File: src/rtl/cache_line_refill.sv
// Line refill / writeback engine: splits one cache-line request into single-word bus transfers.
// Optional CACHE_REFILL_CRITICAL_WORD_FIRST_EN starts reads at the requested word and adds crit_valid/crit_word.
module cache_line_refill #(
  parameter int unsigned DATA_WIDTH = 32,
  parameter int unsigned LINE_WIDTH = 256,
  parameter int unsigned ADDR_WIDTH = 32
) (
  input  logic                    clk,
  input  logic                    rst,
  input  logic                    req_valid,
  output logic                    req_ready,
  input  logic                    req_write,
  input  logic [ADDR_WIDTH-1:0]   req_addr,
  input  logic [LINE_WIDTH-1:0]   req_wline,
  output logic                    resp_valid,
  output logic                    resp_err,
  output logic [LINE_WIDTH-1:0]   resp_rline,
  output logic                    bus_cyc,
  output logic                    bus_stb,
  output logic                    bus_we,
  output logic [ADDR_WIDTH-1:0]   bus_adr,
  output logic [DATA_WIDTH-1:0]   bus_dat_o,
  output logic [DATA_WIDTH/8-1:0] bus_sel,
  input  logic [DATA_WIDTH-1:0]   bus_dat_i,
  input  logic                    bus_ack,
  input  logic                    bus_err
`ifdef CACHE_REFILL_CRITICAL_WORD_FIRST_EN
  ,
  output logic                    crit_valid,
  output logic [DATA_WIDTH-1:0]   crit_word
`endif
);

  localparam int unsigned DATA_PER_LINE = LINE_WIDTH / DATA_WIDTH;
  localparam int unsigned OFF_W         = $clog2(DATA_PER_LINE);
  localparam int unsigned BYTE_OFF      = $clog2(DATA_WIDTH / 8);
  localparam int unsigned LO            = OFF_W + BYTE_OFF;
  localparam int unsigned BASE_W        = ADDR_WIDTH - LO;

  typedef enum logic [1:0] {IDLE, XFER, DONE} state_e;

  state_e                  state_q, state_d;
  logic                    write_q, write_d;
  logic [BASE_W-1:0]       base_q, base_d;
  logic [LINE_WIDTH-1:0]   wline_q, wline_d;
  logic [OFF_W-1:0]        k_q, k_d;
  logic [OFF_W:0]          cnt_q, cnt_d;
  logic [LINE_WIDTH-1:0]   rline_q, rline_d;
  logic                    req_ready_q, req_ready_d;
  logic                    resp_valid_q, resp_valid_d;
  logic                    resp_err_q, resp_err_d;
  logic                    cyc_q, cyc_d;
  logic                    stb_q, stb_d;
  logic                    we_q, we_d;
  logic [ADDR_WIDTH-1:0]   adr_q, adr_d;
  logic [DATA_WIDTH-1:0]   dat_q, dat_d;
  logic [OFF_W-1:0]        k0;
  logic                    unused_addr_bits;

  // Low address bits only select the starting word (when enabled); the rest are don't-care.
  assign unused_addr_bits = ^req_addr[LO-1:0];

`ifdef CACHE_REFILL_CRITICAL_WORD_FIRST_EN
  logic                    crit_valid_q, crit_valid_d;
  logic [DATA_WIDTH-1:0]   crit_word_q, crit_word_d;
  assign k0         = req_write ? '0 : req_addr[LO-1:BYTE_OFF];
  assign crit_valid = crit_valid_q;
  assign crit_word  = crit_word_q;
`else
  assign k0 = '0;
`endif

  // Next-state and registered-output logic
  always_comb begin
    state_d      = state_q;
    write_d      = write_q;
    base_d       = base_q;
    wline_d      = wline_q;
    k_d          = k_q;
    cnt_d        = cnt_q;
    rline_d      = rline_q;
    req_ready_d  = req_ready_q;
    resp_valid_d = 1'b0;
    resp_err_d   = 1'b0;
    cyc_d        = cyc_q;
    stb_d        = stb_q;
    we_d         = we_q;
    adr_d        = adr_q;
    dat_d        = dat_q;
`ifdef CACHE_REFILL_CRITICAL_WORD_FIRST_EN
    crit_valid_d = 1'b0;
    crit_word_d  = crit_word_q;
`endif
    case (state_q)
      IDLE: begin
        req_ready_d = 1'b1;
        if (req_valid && req_ready_q) begin
          write_d     = req_write;
          base_d      = req_addr[ADDR_WIDTH-1:LO];
          wline_d     = req_wline;
          k_d         = k0;
          cnt_d       = '0;
          rline_d     = '0;
          req_ready_d = 1'b0;
          cyc_d       = 1'b1;
          stb_d       = 1'b1;
          we_d        = req_write;
          state_d     = XFER;
        end
      end
      XFER: begin
        if (bus_err) begin
          cyc_d        = 1'b0;
          stb_d        = 1'b0;
          we_d         = 1'b0;
          resp_valid_d = 1'b1;
          resp_err_d   = 1'b1;
          state_d      = DONE;
        end else if (bus_ack) begin
          // Slot chosen by word index, so wrapped fetch order still lands correctly
          for (int unsigned i = 0; i < DATA_PER_LINE; i++) begin
            if (!write_q && k_q == OFF_W'(i)) rline_d[i*DATA_WIDTH +: DATA_WIDTH] = bus_dat_i;
          end
`ifdef CACHE_REFILL_CRITICAL_WORD_FIRST_EN
          if (!write_q && cnt_q == '0) begin
            crit_valid_d = 1'b1;
            crit_word_d  = bus_dat_i;
          end
`endif
          k_d   = k_q + 1'b1;
          cnt_d = cnt_q + 1'b1;
          if (cnt_d == (OFF_W+1)'(DATA_PER_LINE)) begin
            cyc_d        = 1'b0;
            stb_d        = 1'b0;
            we_d         = 1'b0;
            resp_valid_d = 1'b1;
            state_d      = DONE;
          end
        end
      end
      DONE: begin
        req_ready_d = 1'b1;
        state_d     = IDLE;
      end
      default: state_d = IDLE;
    endcase
    if (state_d == XFER) begin
      adr_d = {base_d, k_d, {BYTE_OFF{1'b0}}};
      for (int unsigned i = 0; i < DATA_PER_LINE; i++) begin
        if (k_d == OFF_W'(i)) dat_d = wline_d[i*DATA_WIDTH +: DATA_WIDTH];
      end
    end
  end

  always_ff @(posedge clk) begin
    if (!rst) begin
      state_q      <= IDLE;
      write_q      <= 1'b0;
      base_q       <= '0;
      wline_q      <= '0;
      k_q          <= '0;
      cnt_q        <= '0;
      rline_q      <= '0;
      req_ready_q  <= 1'b1;
      resp_valid_q <= 1'b0;
      resp_err_q   <= 1'b0;
      cyc_q        <= 1'b0;
      stb_q        <= 1'b0;
      we_q         <= 1'b0;
      adr_q        <= '0;
      dat_q        <= '0;
`ifdef CACHE_REFILL_CRITICAL_WORD_FIRST_EN
      crit_valid_q <= 1'b0;
      crit_word_q  <= '0;
`endif
    end else begin
      state_q      <= state_d;
      write_q      <= write_d;
      base_q       <= base_d;
      wline_q      <= wline_d;
      k_q          <= k_d;
      cnt_q        <= cnt_d;
      rline_q      <= rline_d;
      req_ready_q  <= req_ready_d;
      resp_valid_q <= resp_valid_d;
      resp_err_q   <= resp_err_d;
      cyc_q        <= cyc_d;
      stb_q        <= stb_d;
      we_q         <= we_d;
      adr_q        <= adr_d;
      dat_q        <= dat_d;
`ifdef CACHE_REFILL_CRITICAL_WORD_FIRST_EN
      crit_valid_q <= crit_valid_d;
      crit_word_q  <= crit_word_d;
`endif
    end
  end

  assign req_ready  = req_ready_q;
  assign resp_valid = resp_valid_q;
  assign resp_err   = resp_err_q;
  assign resp_rline = rline_q;
  assign bus_cyc    = cyc_q;
  assign bus_stb    = stb_q;
  assign bus_we     = we_q;
  assign bus_adr    = adr_q;
  assign bus_dat_o  = dat_q;
  assign bus_sel    = '1;

endmodule

File: config.mk
export PLATFORM = asap7
export DESIGN_NAME = cache_line_refill
export DESIGN_NICKNAME = d
export VERILOG_FILES = /design/src/rtl/cache_line_refill.sv
export SDC_FILE = /design/constraint.sdc
export NUM_CORES = 1
export LEC_CHECK = 0
export BUFFER_PORTS_ARGS = -buffer_cell BUFx4_ASAP7_75t_R
export CAP_MARGIN = 10
export CORE_MARGIN = 1.2
export CORE_UTILIZATION = 45
export CORNER = TC
export DETAILED_ROUTE_END_ITERATION = 10
export PLACE_DENSITY = 0.77
export SLEW_MARGIN = 20
export SYNTH_ARGS = -nofsm -noshare
export SYNTH_HDL_FRONTEND = slang
export SYNTH_SLANG_ARGS = --single-unit
File: constraint.sdc
# times in ps, capacitances in fF
create_clock -name clk -period 470 [get_ports clk]
set_input_delay 23.5 -clock clk [delete_from_list [all_inputs] [get_ports clk]]
set_output_delay 23.5 -clock clk [all_outputs]
set_load 2 [all_outputs]
==> results of run 1 <==
## final timing paths
path                            cells past startpoint  slack, ps           end       start
worst max-delay path                                8        0.5  wline_q[196]  state_q[1]
worst min-delay path                                5          6      resp_err     bus_err
worst max register to register                      8        0.5  wline_q[196]  state_q[1]
worst min register to register                      2         67    wline_q[6]  wline_q[6]
## sequential cells by signal (all words and copies together) (netlist names)
| register | cells |
|---|---|
| cnt_q | 4 |
| bus_we | 1 |
| resp_valid | 1 |
| resp_err | 1 |
| write_q | 1 |
| bus_adr | 30 |
| req_ready | 1 |
| bus_dat_o | 32 |
| resp_rline | 256 |
| state_q | 2 |
| k_q | 3 |
| bus_stb | 1 |
| wline_q | 256 |
| base_q | 27 |
## worst max-delay path, stage by stage (launching register included)
cell      delay, ps
DFFHQNx1         81
NAND2x2          15
OR3x1            62
BUFx3            45
BUFx10           41
BUFx10           53
NAND2x1          34
OA211x2          33
BUFx2            19
## cells in the mapped netlist (all sizes together), types with 6 or more instances
library cell | instances | area (sq um)
NOR2 | 56 | 4.90
AOI211 | 30 | 5.25
INV | 420 | 18.4
DFFHQN | 616 | 180
AO21 | 216 | 18.9
NAND3 | 6 | 0.962
OA221 | 6 | 1.40
AND3 | 122 | 10.7
AND2 | 53 | 4.69
OAI22 | 26 | 3.79
OA22 | 9 | 1.31
AND5 | 33 | 3.85
NAND2 | 516 | 45.2
OA21 | 84 | 8.57
OR3 | 15 | 1.31
OAI21 | 12 | 1.40
OR4 | 69 | 7.04
OA211 | 501 | 58.4
AOI21 | 55 | 6.42
AND4 | 69 | 7.06
OR5 | 27 | 3.15
OA31 | 25 | 5.47
BUF | 370 | 29.3
AO32 | 25 | 2.92
OR2 | 51 | 4.46
## logic make-up (layout without fill, tap and decap cells)
| logic type | after synthesis | after routing | synth area share, % |
|---|---|---|---|
| AOI/OAI and AO/OA | 994 | 994 | 26.3 |
| xor gates and xnor gates | 2 | 2 | 0.0735 |
| buffers and inverters | 790 | 1958 | 10.9 |
| DFF | 616 | 616 | 41.2 |
| other | 2 | 6 | 0.0200 |
| and+or+nand+nor | 1020 | 1020 | 21.5 |
## what timing repair did
item | in CTS | in global routing
hold buffers | 751 | 6
setup buffers | 0 | 0
endpoints found under the hold margin | 405 | 11
## metal layers
| metal | up-vias | part of all wire, % | global-route usage, % |
|---|---|---|---|
| M7 | - | 0 | 0 |
| M6 | 0 | 0 | 0 |
| M5 | 2 | 4.7 | 3.74 |
| M4 | 504 | 14 | 4.89 |
| M3 | 3024 | 50 | 29.1 |
| M2 | 19900 | 32 | 29.3 |
| M1 | 14000 | - | - |
## power by group through the flow
| stage | logic [W] | registers [W] | clock network [W] |
|---|---|---|---|
| 2_1_floorplan | 0.000798 | 0.00196 | 0 |
| 3_3_place_gp | 0.00111 | 0.00197 | 0 |
| 3_5_place_dp | 0.00112 | 0.00197 | 0 |
| 4_1_cts | 0.00126 | 0.00192 | 0.00121 |
| 5_1_grt | 0.00132 | 0.00193 | 0.00126 |
| 6_report | 0.00127 | 0.00192 | 0.00121 |
## per-stage QoR
step                cells  cell area [sq um]  total power (W)
floorplan            3428                437          0.00276
global placement     4062                491          0.00308
detailed placement   4062                491          0.00309
CTS                  4876                561          0.00439
global route         4882                562          0.00450
finish               4882                562          0.00440
## cell type report
class,instances,area share (%)
Multi-Input combinational cell,2016,37.2
Sequential cell,616,32.0
Timing Repair Buffer,1475,23.2
Inverter,420,3.29
Clock buffer,52,2.45
Tap cell,286,1.48
Clock inverter,11,0.335
Tie cell,6,0.0467
==> results.yml, run 1 <==
routing:
  via_per_inst: 7.68
  wl_m2_um: 4290
  wire_per_inst_um: 2.76
  drcViolationCount: 0
  wl_m4_um: 1870
  drtIter0Drc: 1209
  drtPass1Iterations: 4
  vias: 37500
  dr_wl_m3_um: 6700
  finalWirelength_um: 13500
  drtAntennaViolNets: 0
grt:
  grt_pass1_wl_um: 19500
  overflow: 0
  grt_max_degree: 182
  grt_pass1_vias: 33400
  grt_util_all_layers_pct: 13.8
cts:
  cts_resized: 0
  clockRootBuffer: "BUFx8"
  clkSlewWorstSetupHoldPaths_ps: 18
  clkLatencyLatePin_ps: 99
  cts.path.max_buffers: 3
  cts_tree: "done"
  htreeDepth: 2
  cts_buffers: 36
  numClockSinks: 616
critical_path:
  required_ps: 551
  critPathKind: "flip-flop to flip-flop"
  worst_ep_arrival_time_ps: 551
  startpoint_type: "flip-flop"
  cp-end-kind: "flip-flop"
  worstPathMaxFanout: 73
logic_synthesis:
  synthCells: 3424
  syn_avg_cell_area_sq_um: 0.127
  yosys_warnings: 1
  ys_ff_latch: 616
  netlist_area_sq_um: 436
  ys_async_sr_fraction_pct: 0
  yosysSeqAreaShare_pct: 41.2
  synth.distinct_cells: 42
  synth-main-ff-cell: "DFFHQNx1"
placed_design:
  port_buffers: 644
  place_ws_ps: 53.1
  place_congestion: 0.623
  dp_hpwl_um: 9260
cells_and_area:
  drive_gt1_share_pct: 49.9
  fin_util_pct: 58.8
  area_growth_pct: 28.7
  multiInputGateArea_sq_um: 209
  final_common_cell: "BUFx2"
  final-seq-area_sq_um: 180
  nNetsFinal: 4897
  diodes: 0
  final_cell_mix: "BUFx2 (758), BUFx4 (643), DFFHQNx1 (613), NAND2x1 (515), OA211x2 (501)"
  fillers: 4486
sta:
  finalSetupViolCount: 0
  rsz0062_at_grt: "no"
  fmax_ghz: 2.13
  setup_tns_ps: 0
  finClkSkew_ps: 10.1
  fin_crit_sh_pct: 99.9
  hold_slack_ps: 6.11
  worst_pin_slew_ps: 327
  finalWorstSetupSlack_ps: 0.455
  hold_viol_final: 0
  layout_min_cycle_time_ps: 470
  maxSlewHeadroom_pct: -2.12
  slew_violations: 24
power_and_ir_drop:
  p_sw_w: 0.00129
  intPower_w: 0.00311
  p_per_area_nw_per_um2: 7840
  p_leak_nw: 529
  switching_share_pct: 29.2
  vdd_drop_max_uv: 4030
  p_seq_share_pct: 43.7
  clkPwrFrac_pct: 27.5
  combinationalPowerShare_pct: 28.8
floorplanning:
  row_count: 114
  die_w_um: 33.5
  coreArea_sq_um: 956
  dieArea_sq_um: 1130
  start_util_pct: 45.7
  die_y_um: 33.5
  pin_count: 656
flow_run:
  cap_violations: 0
outcome:
  violations: "max-slew violations"
  status: "finished, violations left"
hold_path:
  worstHoldPathType: "input port to flip-flop"
No activity file was read; power rests on OpenSTA's default activity.
==> inputs of run 2 (changes only) <==
CORE_MARGIN = 1   (was 1.2)
CTS_CLUSTER_SIZE = 14   (was not set)
==> run 2 against run 1 <==
Against the previous run:
- the run ends with negative setup slack unresolved
- total power increased by 2.9%
- routed wire length rose by 2.1%
- clock skew rose by 4.7 ps
- clock power up 8%
- clock-buffer cell count rose by 4
- non-clock buffer count grew 94
- critical path depth stayed put
- register-to-register slack got worse by 3 ps
- core utilization grew 0.16 points
- hold slack got worse by 0.58 ps
- via count up 2.2%
==> results.yml, run 2 (synthesis gave the netlist of run 1 again) <==
critical_path:
  startpoint_type: "flip-flop"
  critPathKind: "flip-flop to flip-flop"
  worst_ep_arrival_time_ps: 562
  required_ps: 560
  cp-end-kind: "flip-flop"
  worstPathMaxFanout: 102
cts:
  clockRootBuffer: "BUFx8"
  cts_tree: "done"
  clkLatencyLatePin_ps: 111
  cts.path.max_buffers: 3
  numClockSinks: 616
  cts_setup_buffers: 0
  cts_resized: 0
  clkSlewWorstSetupHoldPaths_ps: 14
  cts_hold_buffers: 825
  cts_buffers: 49
  htreeDepth: 2
routing:
  drtPass1Iterations: 5
  drcViolationCount: 0
  finalWirelength_um: 13800
  via_per_inst: 7.71
  vias: 38400
  drtAntennaViolNets: 0
  drtIter0Drc: 1037
  wire_per_inst_um: 2.77
floorplanning:
  coreArea_sq_um: 966
  row_count: 115
  die_w_um: 33.1
  die_y_um: 33.1
  dieArea_sq_um: 1100
  pin_count: 656
  start_util_pct: 45.2
placed_design:
  place_ws_ps: 50.4
  port_buffers: 644
  dp_hpwl_um: 9180
  place_congestion: 0.597
sta:
  slew_violations: 0
  fmax_ghz: 2.12
  layout_min_cycle_time_ps: 472
  setup_tns_ps: -2.17
  finalWorstSetupSlack_ps: -2.17
  maxSlewHeadroom_pct: 2.08
  hold_viol_final: 0
  finClkSkew_ps: 14.8
  finalSetupViolCount: 1
  worst_pin_slew_ps: 313
  fin_crit_sh_pct: 100
  rsz0062_at_grt: "no"
cells_and_area:
  drive_gt1_share_pct: 50.9
  final_cell_mix: "BUFx2 (858), BUFx4 (643), DFFHQNx1 (613), NAND2x1 (515), OA211x2 (501)"
  diodes: 0
  area_growth_pct: 30.4
  final_common_cell: "BUFx2"
  nNetsFinal: 5004
hold_path:
  worstHoldPathType: "input port to flip-flop"
grt:
  grt_pass1_wl_um: 20000
  grt_max_degree: 143
  overflow: 0
  grt_util_all_layers_pct: 14.4
  grt_pass1_vias: 33900
flow_run:
  cap_violations: 0
outcome:
  violations: "negative setup slack"
  status: "finished, violations left"
power_and_ir_drop:
  p_leak_nw: 537
  p_per_area_nw_per_um2: 7950
  vdd_drop_max_uv: 4280
[run 2: cell types whose count changed in the layout (fill, tap and decap cells not counted), sizes merged]
| cell | change |
|---|---|
| BUF | +98 |
| INV | -8 |
[run 2: cell type report]
type                       count  area, sq um
clock buffer                  56         15.5
tie                            6        0.262
tap                          288         8.40
multi-input combinational   2016          209
timing repair buffer        1569          136
fill                        4618          397
clock inverter                 3         1.55
inverter                     420         18.5
sequential                   616          180
[run 2: worst max-delay path, cell delays in order, from the launching register on]
cell      delay, ps
DFFHQNx1         79
NAND2x2          18
OR3x1            37
BUFx3            33
BUFx6f           40
BUFx6f           65
NAND2x1          32
OA211x2          33
BUFx2            19
[run 2: final timing paths]
kind	start	endpoint	slack [ps]	depth (start not counted)
worst max-delay path	state_q[1]	wline_q[82]	-2	8
worst max register to register	state_q[1]	wline_q[82]	-2	8
worst min register to register	wline_q[3]	wline_q[3]	67	2
worst min-delay path	rst	bus_adr[6]	6	4
[run 2: power breakdown]
group | switching, W | leakage, nW | internal [W]
Combinational | 0.000602 | 372 | 0.000682
Sequential | 0.000111 | 139 | 0.00182
Clock | 0.000604 | 25.6 | 0.000707
[run 2: routing by layer]
layer	GRT usage (%)	vias to the layer above	wire (um)
M2	30.2	20100	4260
M5	4.61	18	717
M1	-	14200	-
M4	5.74	558	2010
M7	0	-	4
M3	29.6	3396	6770
M6	0.0614	6	11
[run 2: stage by stage]
stage | hold slack (ps) | cells | power (W) | utilization [%] | area, sq um
final | 5.53 | 4974 | 0.00453 | 58.9 | 569
after global routing | -0.988 | 4974 | 0.00463 | 58.9 | 569
after CTS | -3.50 | 4948 | 0.00451 | 58.7 | 567
after detailed placement | 57.7 | 4064 | 0.00309 | 50.7 | 490
after global placement | 57.1 | 4064 | 0.00308 | 50.7 | 490
after floorplan | 25.4 | 3428 | 0.00276 | - | 437
==> inputs of run 3 (changes only) <==
ABC_AREA = 1   (was not set)
PLACE_DENSITY = 0.78   (was 0.77)
==> run 3 against run 2 <==
Against the previous run:
- the run now ends clean
- largest cell class unchanged
- first-iteration DRC count shrank 36%
- synthesized cell count fell by 5.8%
- total power down 2.0%
- register-to-register slack gained 6 ps
- combinational power about the same
- via count shrank 9.6%
- sequential share of layout area is 1.2 points higher
==> results.yml, run 3 <==
floorplanning:
  die_y_um: 32.2
  coreArea_sq_um: 905
  dieArea_sq_um: 1040
  pin_count: 656
  start_util_pct: 45.5
  row_count: 111
  die_w_um: 32.2
sta:
  rsz0062_at_grt: "no"
  fin_crit_sh_pct: 99.1
  worst_pin_slew_ps: 249
  fmax_ghz: 2.15
  maxSlewHeadroom_pct: 22.3
  slew_violations: 0
  finalSetupViolCount: 0
  hold_slack_ps: 5.04
  hold_viol_final: 0
  finClkSkew_ps: 12.7
  layout_min_cycle_time_ps: 466
  setup_tns_ps: 0
  finalWorstSetupSlack_ps: 4.27
placed_design:
  place_congestion: 0.592
  place_ws_ps: -8.73
  port_buffers: 644
  dp_hpwl_um: 8750
routing:
  drtPass1Iterations: 7
  finalWirelength_um: 12900
  drtAntennaViolNets: 0
  wire_per_inst_um: 2.70
  drtIter0Drc: 666
  drcViolationCount: 0
  via_per_inst: 7.25
  vias: 34700
cells_and_area:
  diodes: 0
  drive_gt1_share_pct: 50.5
  final_common_cell: "BUFx2"
  area_growth_pct: 33.1
  nNetsFinal: 4828
  final_cell_mix: "BUFx2 (794), BUFx4 (643), DFFHQNx1 (615), OA21x2 (540), NOR2x1 (472)"
logic_synthesis:
  synth_top_area_cell: "DFFHQNx1"
  yosysMostFrequentCell: "DFFHQNx1"
  ys_ff_latch: 616
  synth_top_area_share_pct: 43.6
  yosys_warnings: 1
  synth.top_cells.by_count: "DFFHQNx1 (616), OA21x2 (540), NOR2x1 (473)"
  yosysSeqAreaShare_pct: 43.6
  ys_top_cells_by_area: "DFFHQNx1 (44%), OA21x2 (13%), NOR2x1 (10%)"
  synth-main-ff-cell: "DFFHQNx1"
  synth.distinct_cells: 28
  synthCells: 3226
  syn_avg_cell_area_sq_um: 0.128
  ys_async_sr_fraction_pct: 0
  netlist_area_sq_um: 412
critical_path:
  r2r_slack_ps: 4
  critPathKind: "flip-flop to flip-flop"
  cp-end-kind: "flip-flop"
  startpoint_type: "flip-flop"
  worstPathMaxFanout: 95
  crit_start: "state_q[1]"
  r2r-start: "state_q[1]"
  worstReg2RegEnd: "bus_dat_o[25]"
  required_ps: 555
  r2r_cells: 12
  crit_end: "bus_dat_o[25]"
  worst_ep_arrival_time_ps: 550
grt:
  grt_util_all_layers_pct: 14.5
  grt_pass1_vias: 31500
  grt_pass1_wl_um: 18800
  overflow: 0
  grt_max_degree: 133
power_and_ir_drop:
  vdd_drop_max_uv: 3450
  p_per_area_nw_per_um2: 8100
  finalPower_w: 0.00444
  p_leak_nw: 530
cts:
  numClockSinks: 616
  cts_setup_buffers: 0
  clockRootBuffer: "BUFx8"
  cts.path.max_buffers: 3
  clkLatencyLatePin_ps: 108
  cts_tree: "done"
  cts_buffers: 49
  htreeDepth: 2
  clkSlewWorstSetupHoldPaths_ps: 14
flow_run:
  cap_violations: 0
hold_path:
  worstHoldPathType: "input port to flip-flop"
outcome:
  status: "complete, no violations"
[run 3: changes by cell type after synthesis, moves of 41 or more]
cell / change
OR4x1: -69
AND3x1: -60
INVx1: -41
OA211x2: -456
NAND2x1: -462
AO21x1: +128
AND4x1: -68
OA21x2: +456
AOI21x1: +70
OR2x2: -51
NOR2x1: +417
OAI21x1: +100
[run 3: worst min-delay path by stage]
stage / startpoint / endpoint / slack (ps) / depth (start not counted)
after floorplan: bus_err / resp_err / 26 / 1
after global placement: bus_err / resp_err / 62 / 2
after detailed placement: bus_err / resp_err / 62 / 2
after CTS: req_wline[229] / wline_q[229] / 0.1 / 6
after global routing: req_wline[229] / wline_q[229] / 0.5 / 6
final: req_wline[186] / wline_q[186] / 5 / 6
[run 3: worst max-delay path, cell delays in order, from the launching register on]
cell      delay, ps
DFFHQNx2         80
NAND2x2          24
INVx1            13
NAND2x1          22
BUFx3            42
BUFx10           41
NOR2x1           31
BUFx2            28
AO21x1           28
AO21x1           24
INVx1            11
OAI21x1          12
AOI21x1          13
[run 3: cell type report]
type / instances / area, sq um
tie cells: 6 / 0.262
repair buffers: 1509 / 133
clock buffers: 49 / 15.0
fillers: 4031 / 357
well taps: 278 / 8.11
flip-flops and latches: 616 / 180
multi-input cells: 1939 / 194
clock inverters: 3 / 1.37
inverters: 381 / 16.9
[run 3: timing repair]
| action | 4_1_cts | 5_1_grt |
|---|---|---|
| pin swaps | 0 | 1 |
| setup endpoints to repair | 26 | 31 |
| hold buffers | 794 | 0 |
| gates resized for setup | 2 | 3 |
| hold endpoints to repair | 511 | 0 |
[run 3: per-layer routing]
layer	track usage, %	up-vias	share of wire (%)	wire length [um]
M5	3.41	2	4.1	532
M1	-	13000	-	-
M6	0	0	0	0
M7	0	-	0	0
M2	31.6	18400	33	4280
M4	5.54	478	14	1850
M3	29.9	2760	48	6260
[run 3: through the flow]
step	util, %	std cells	area, sq um
floorplan	-	3230	412
global placement	52.2	3932	472
detailed placement	52.2	3932	472
CTS	60.4	4778	547
global route	60.6	4781	548
finish	60.6	4781	548
[run 3: kinds of logic (layout without fill, tap and decap cells)]
logic type	Yosys count	in the layout	share of synthesized area, %
flip-flops	616	616	43.6
buffers and inverters	669	1942	9.35
AO/OA/AOI/OAI	1230	1230	31.2
XOR/XNOR	2	2	0.0779
AND/OR/NAND/NOR	707	707	15.8
other	2	6	0.0212
[run 3: report_power, final]
group / switching (W) / internal (W)
Clock: 0.000595 / 0.000690
Sequential: 0.0000537 / 0.00181
Combinational: 0.000637 / 0.000649
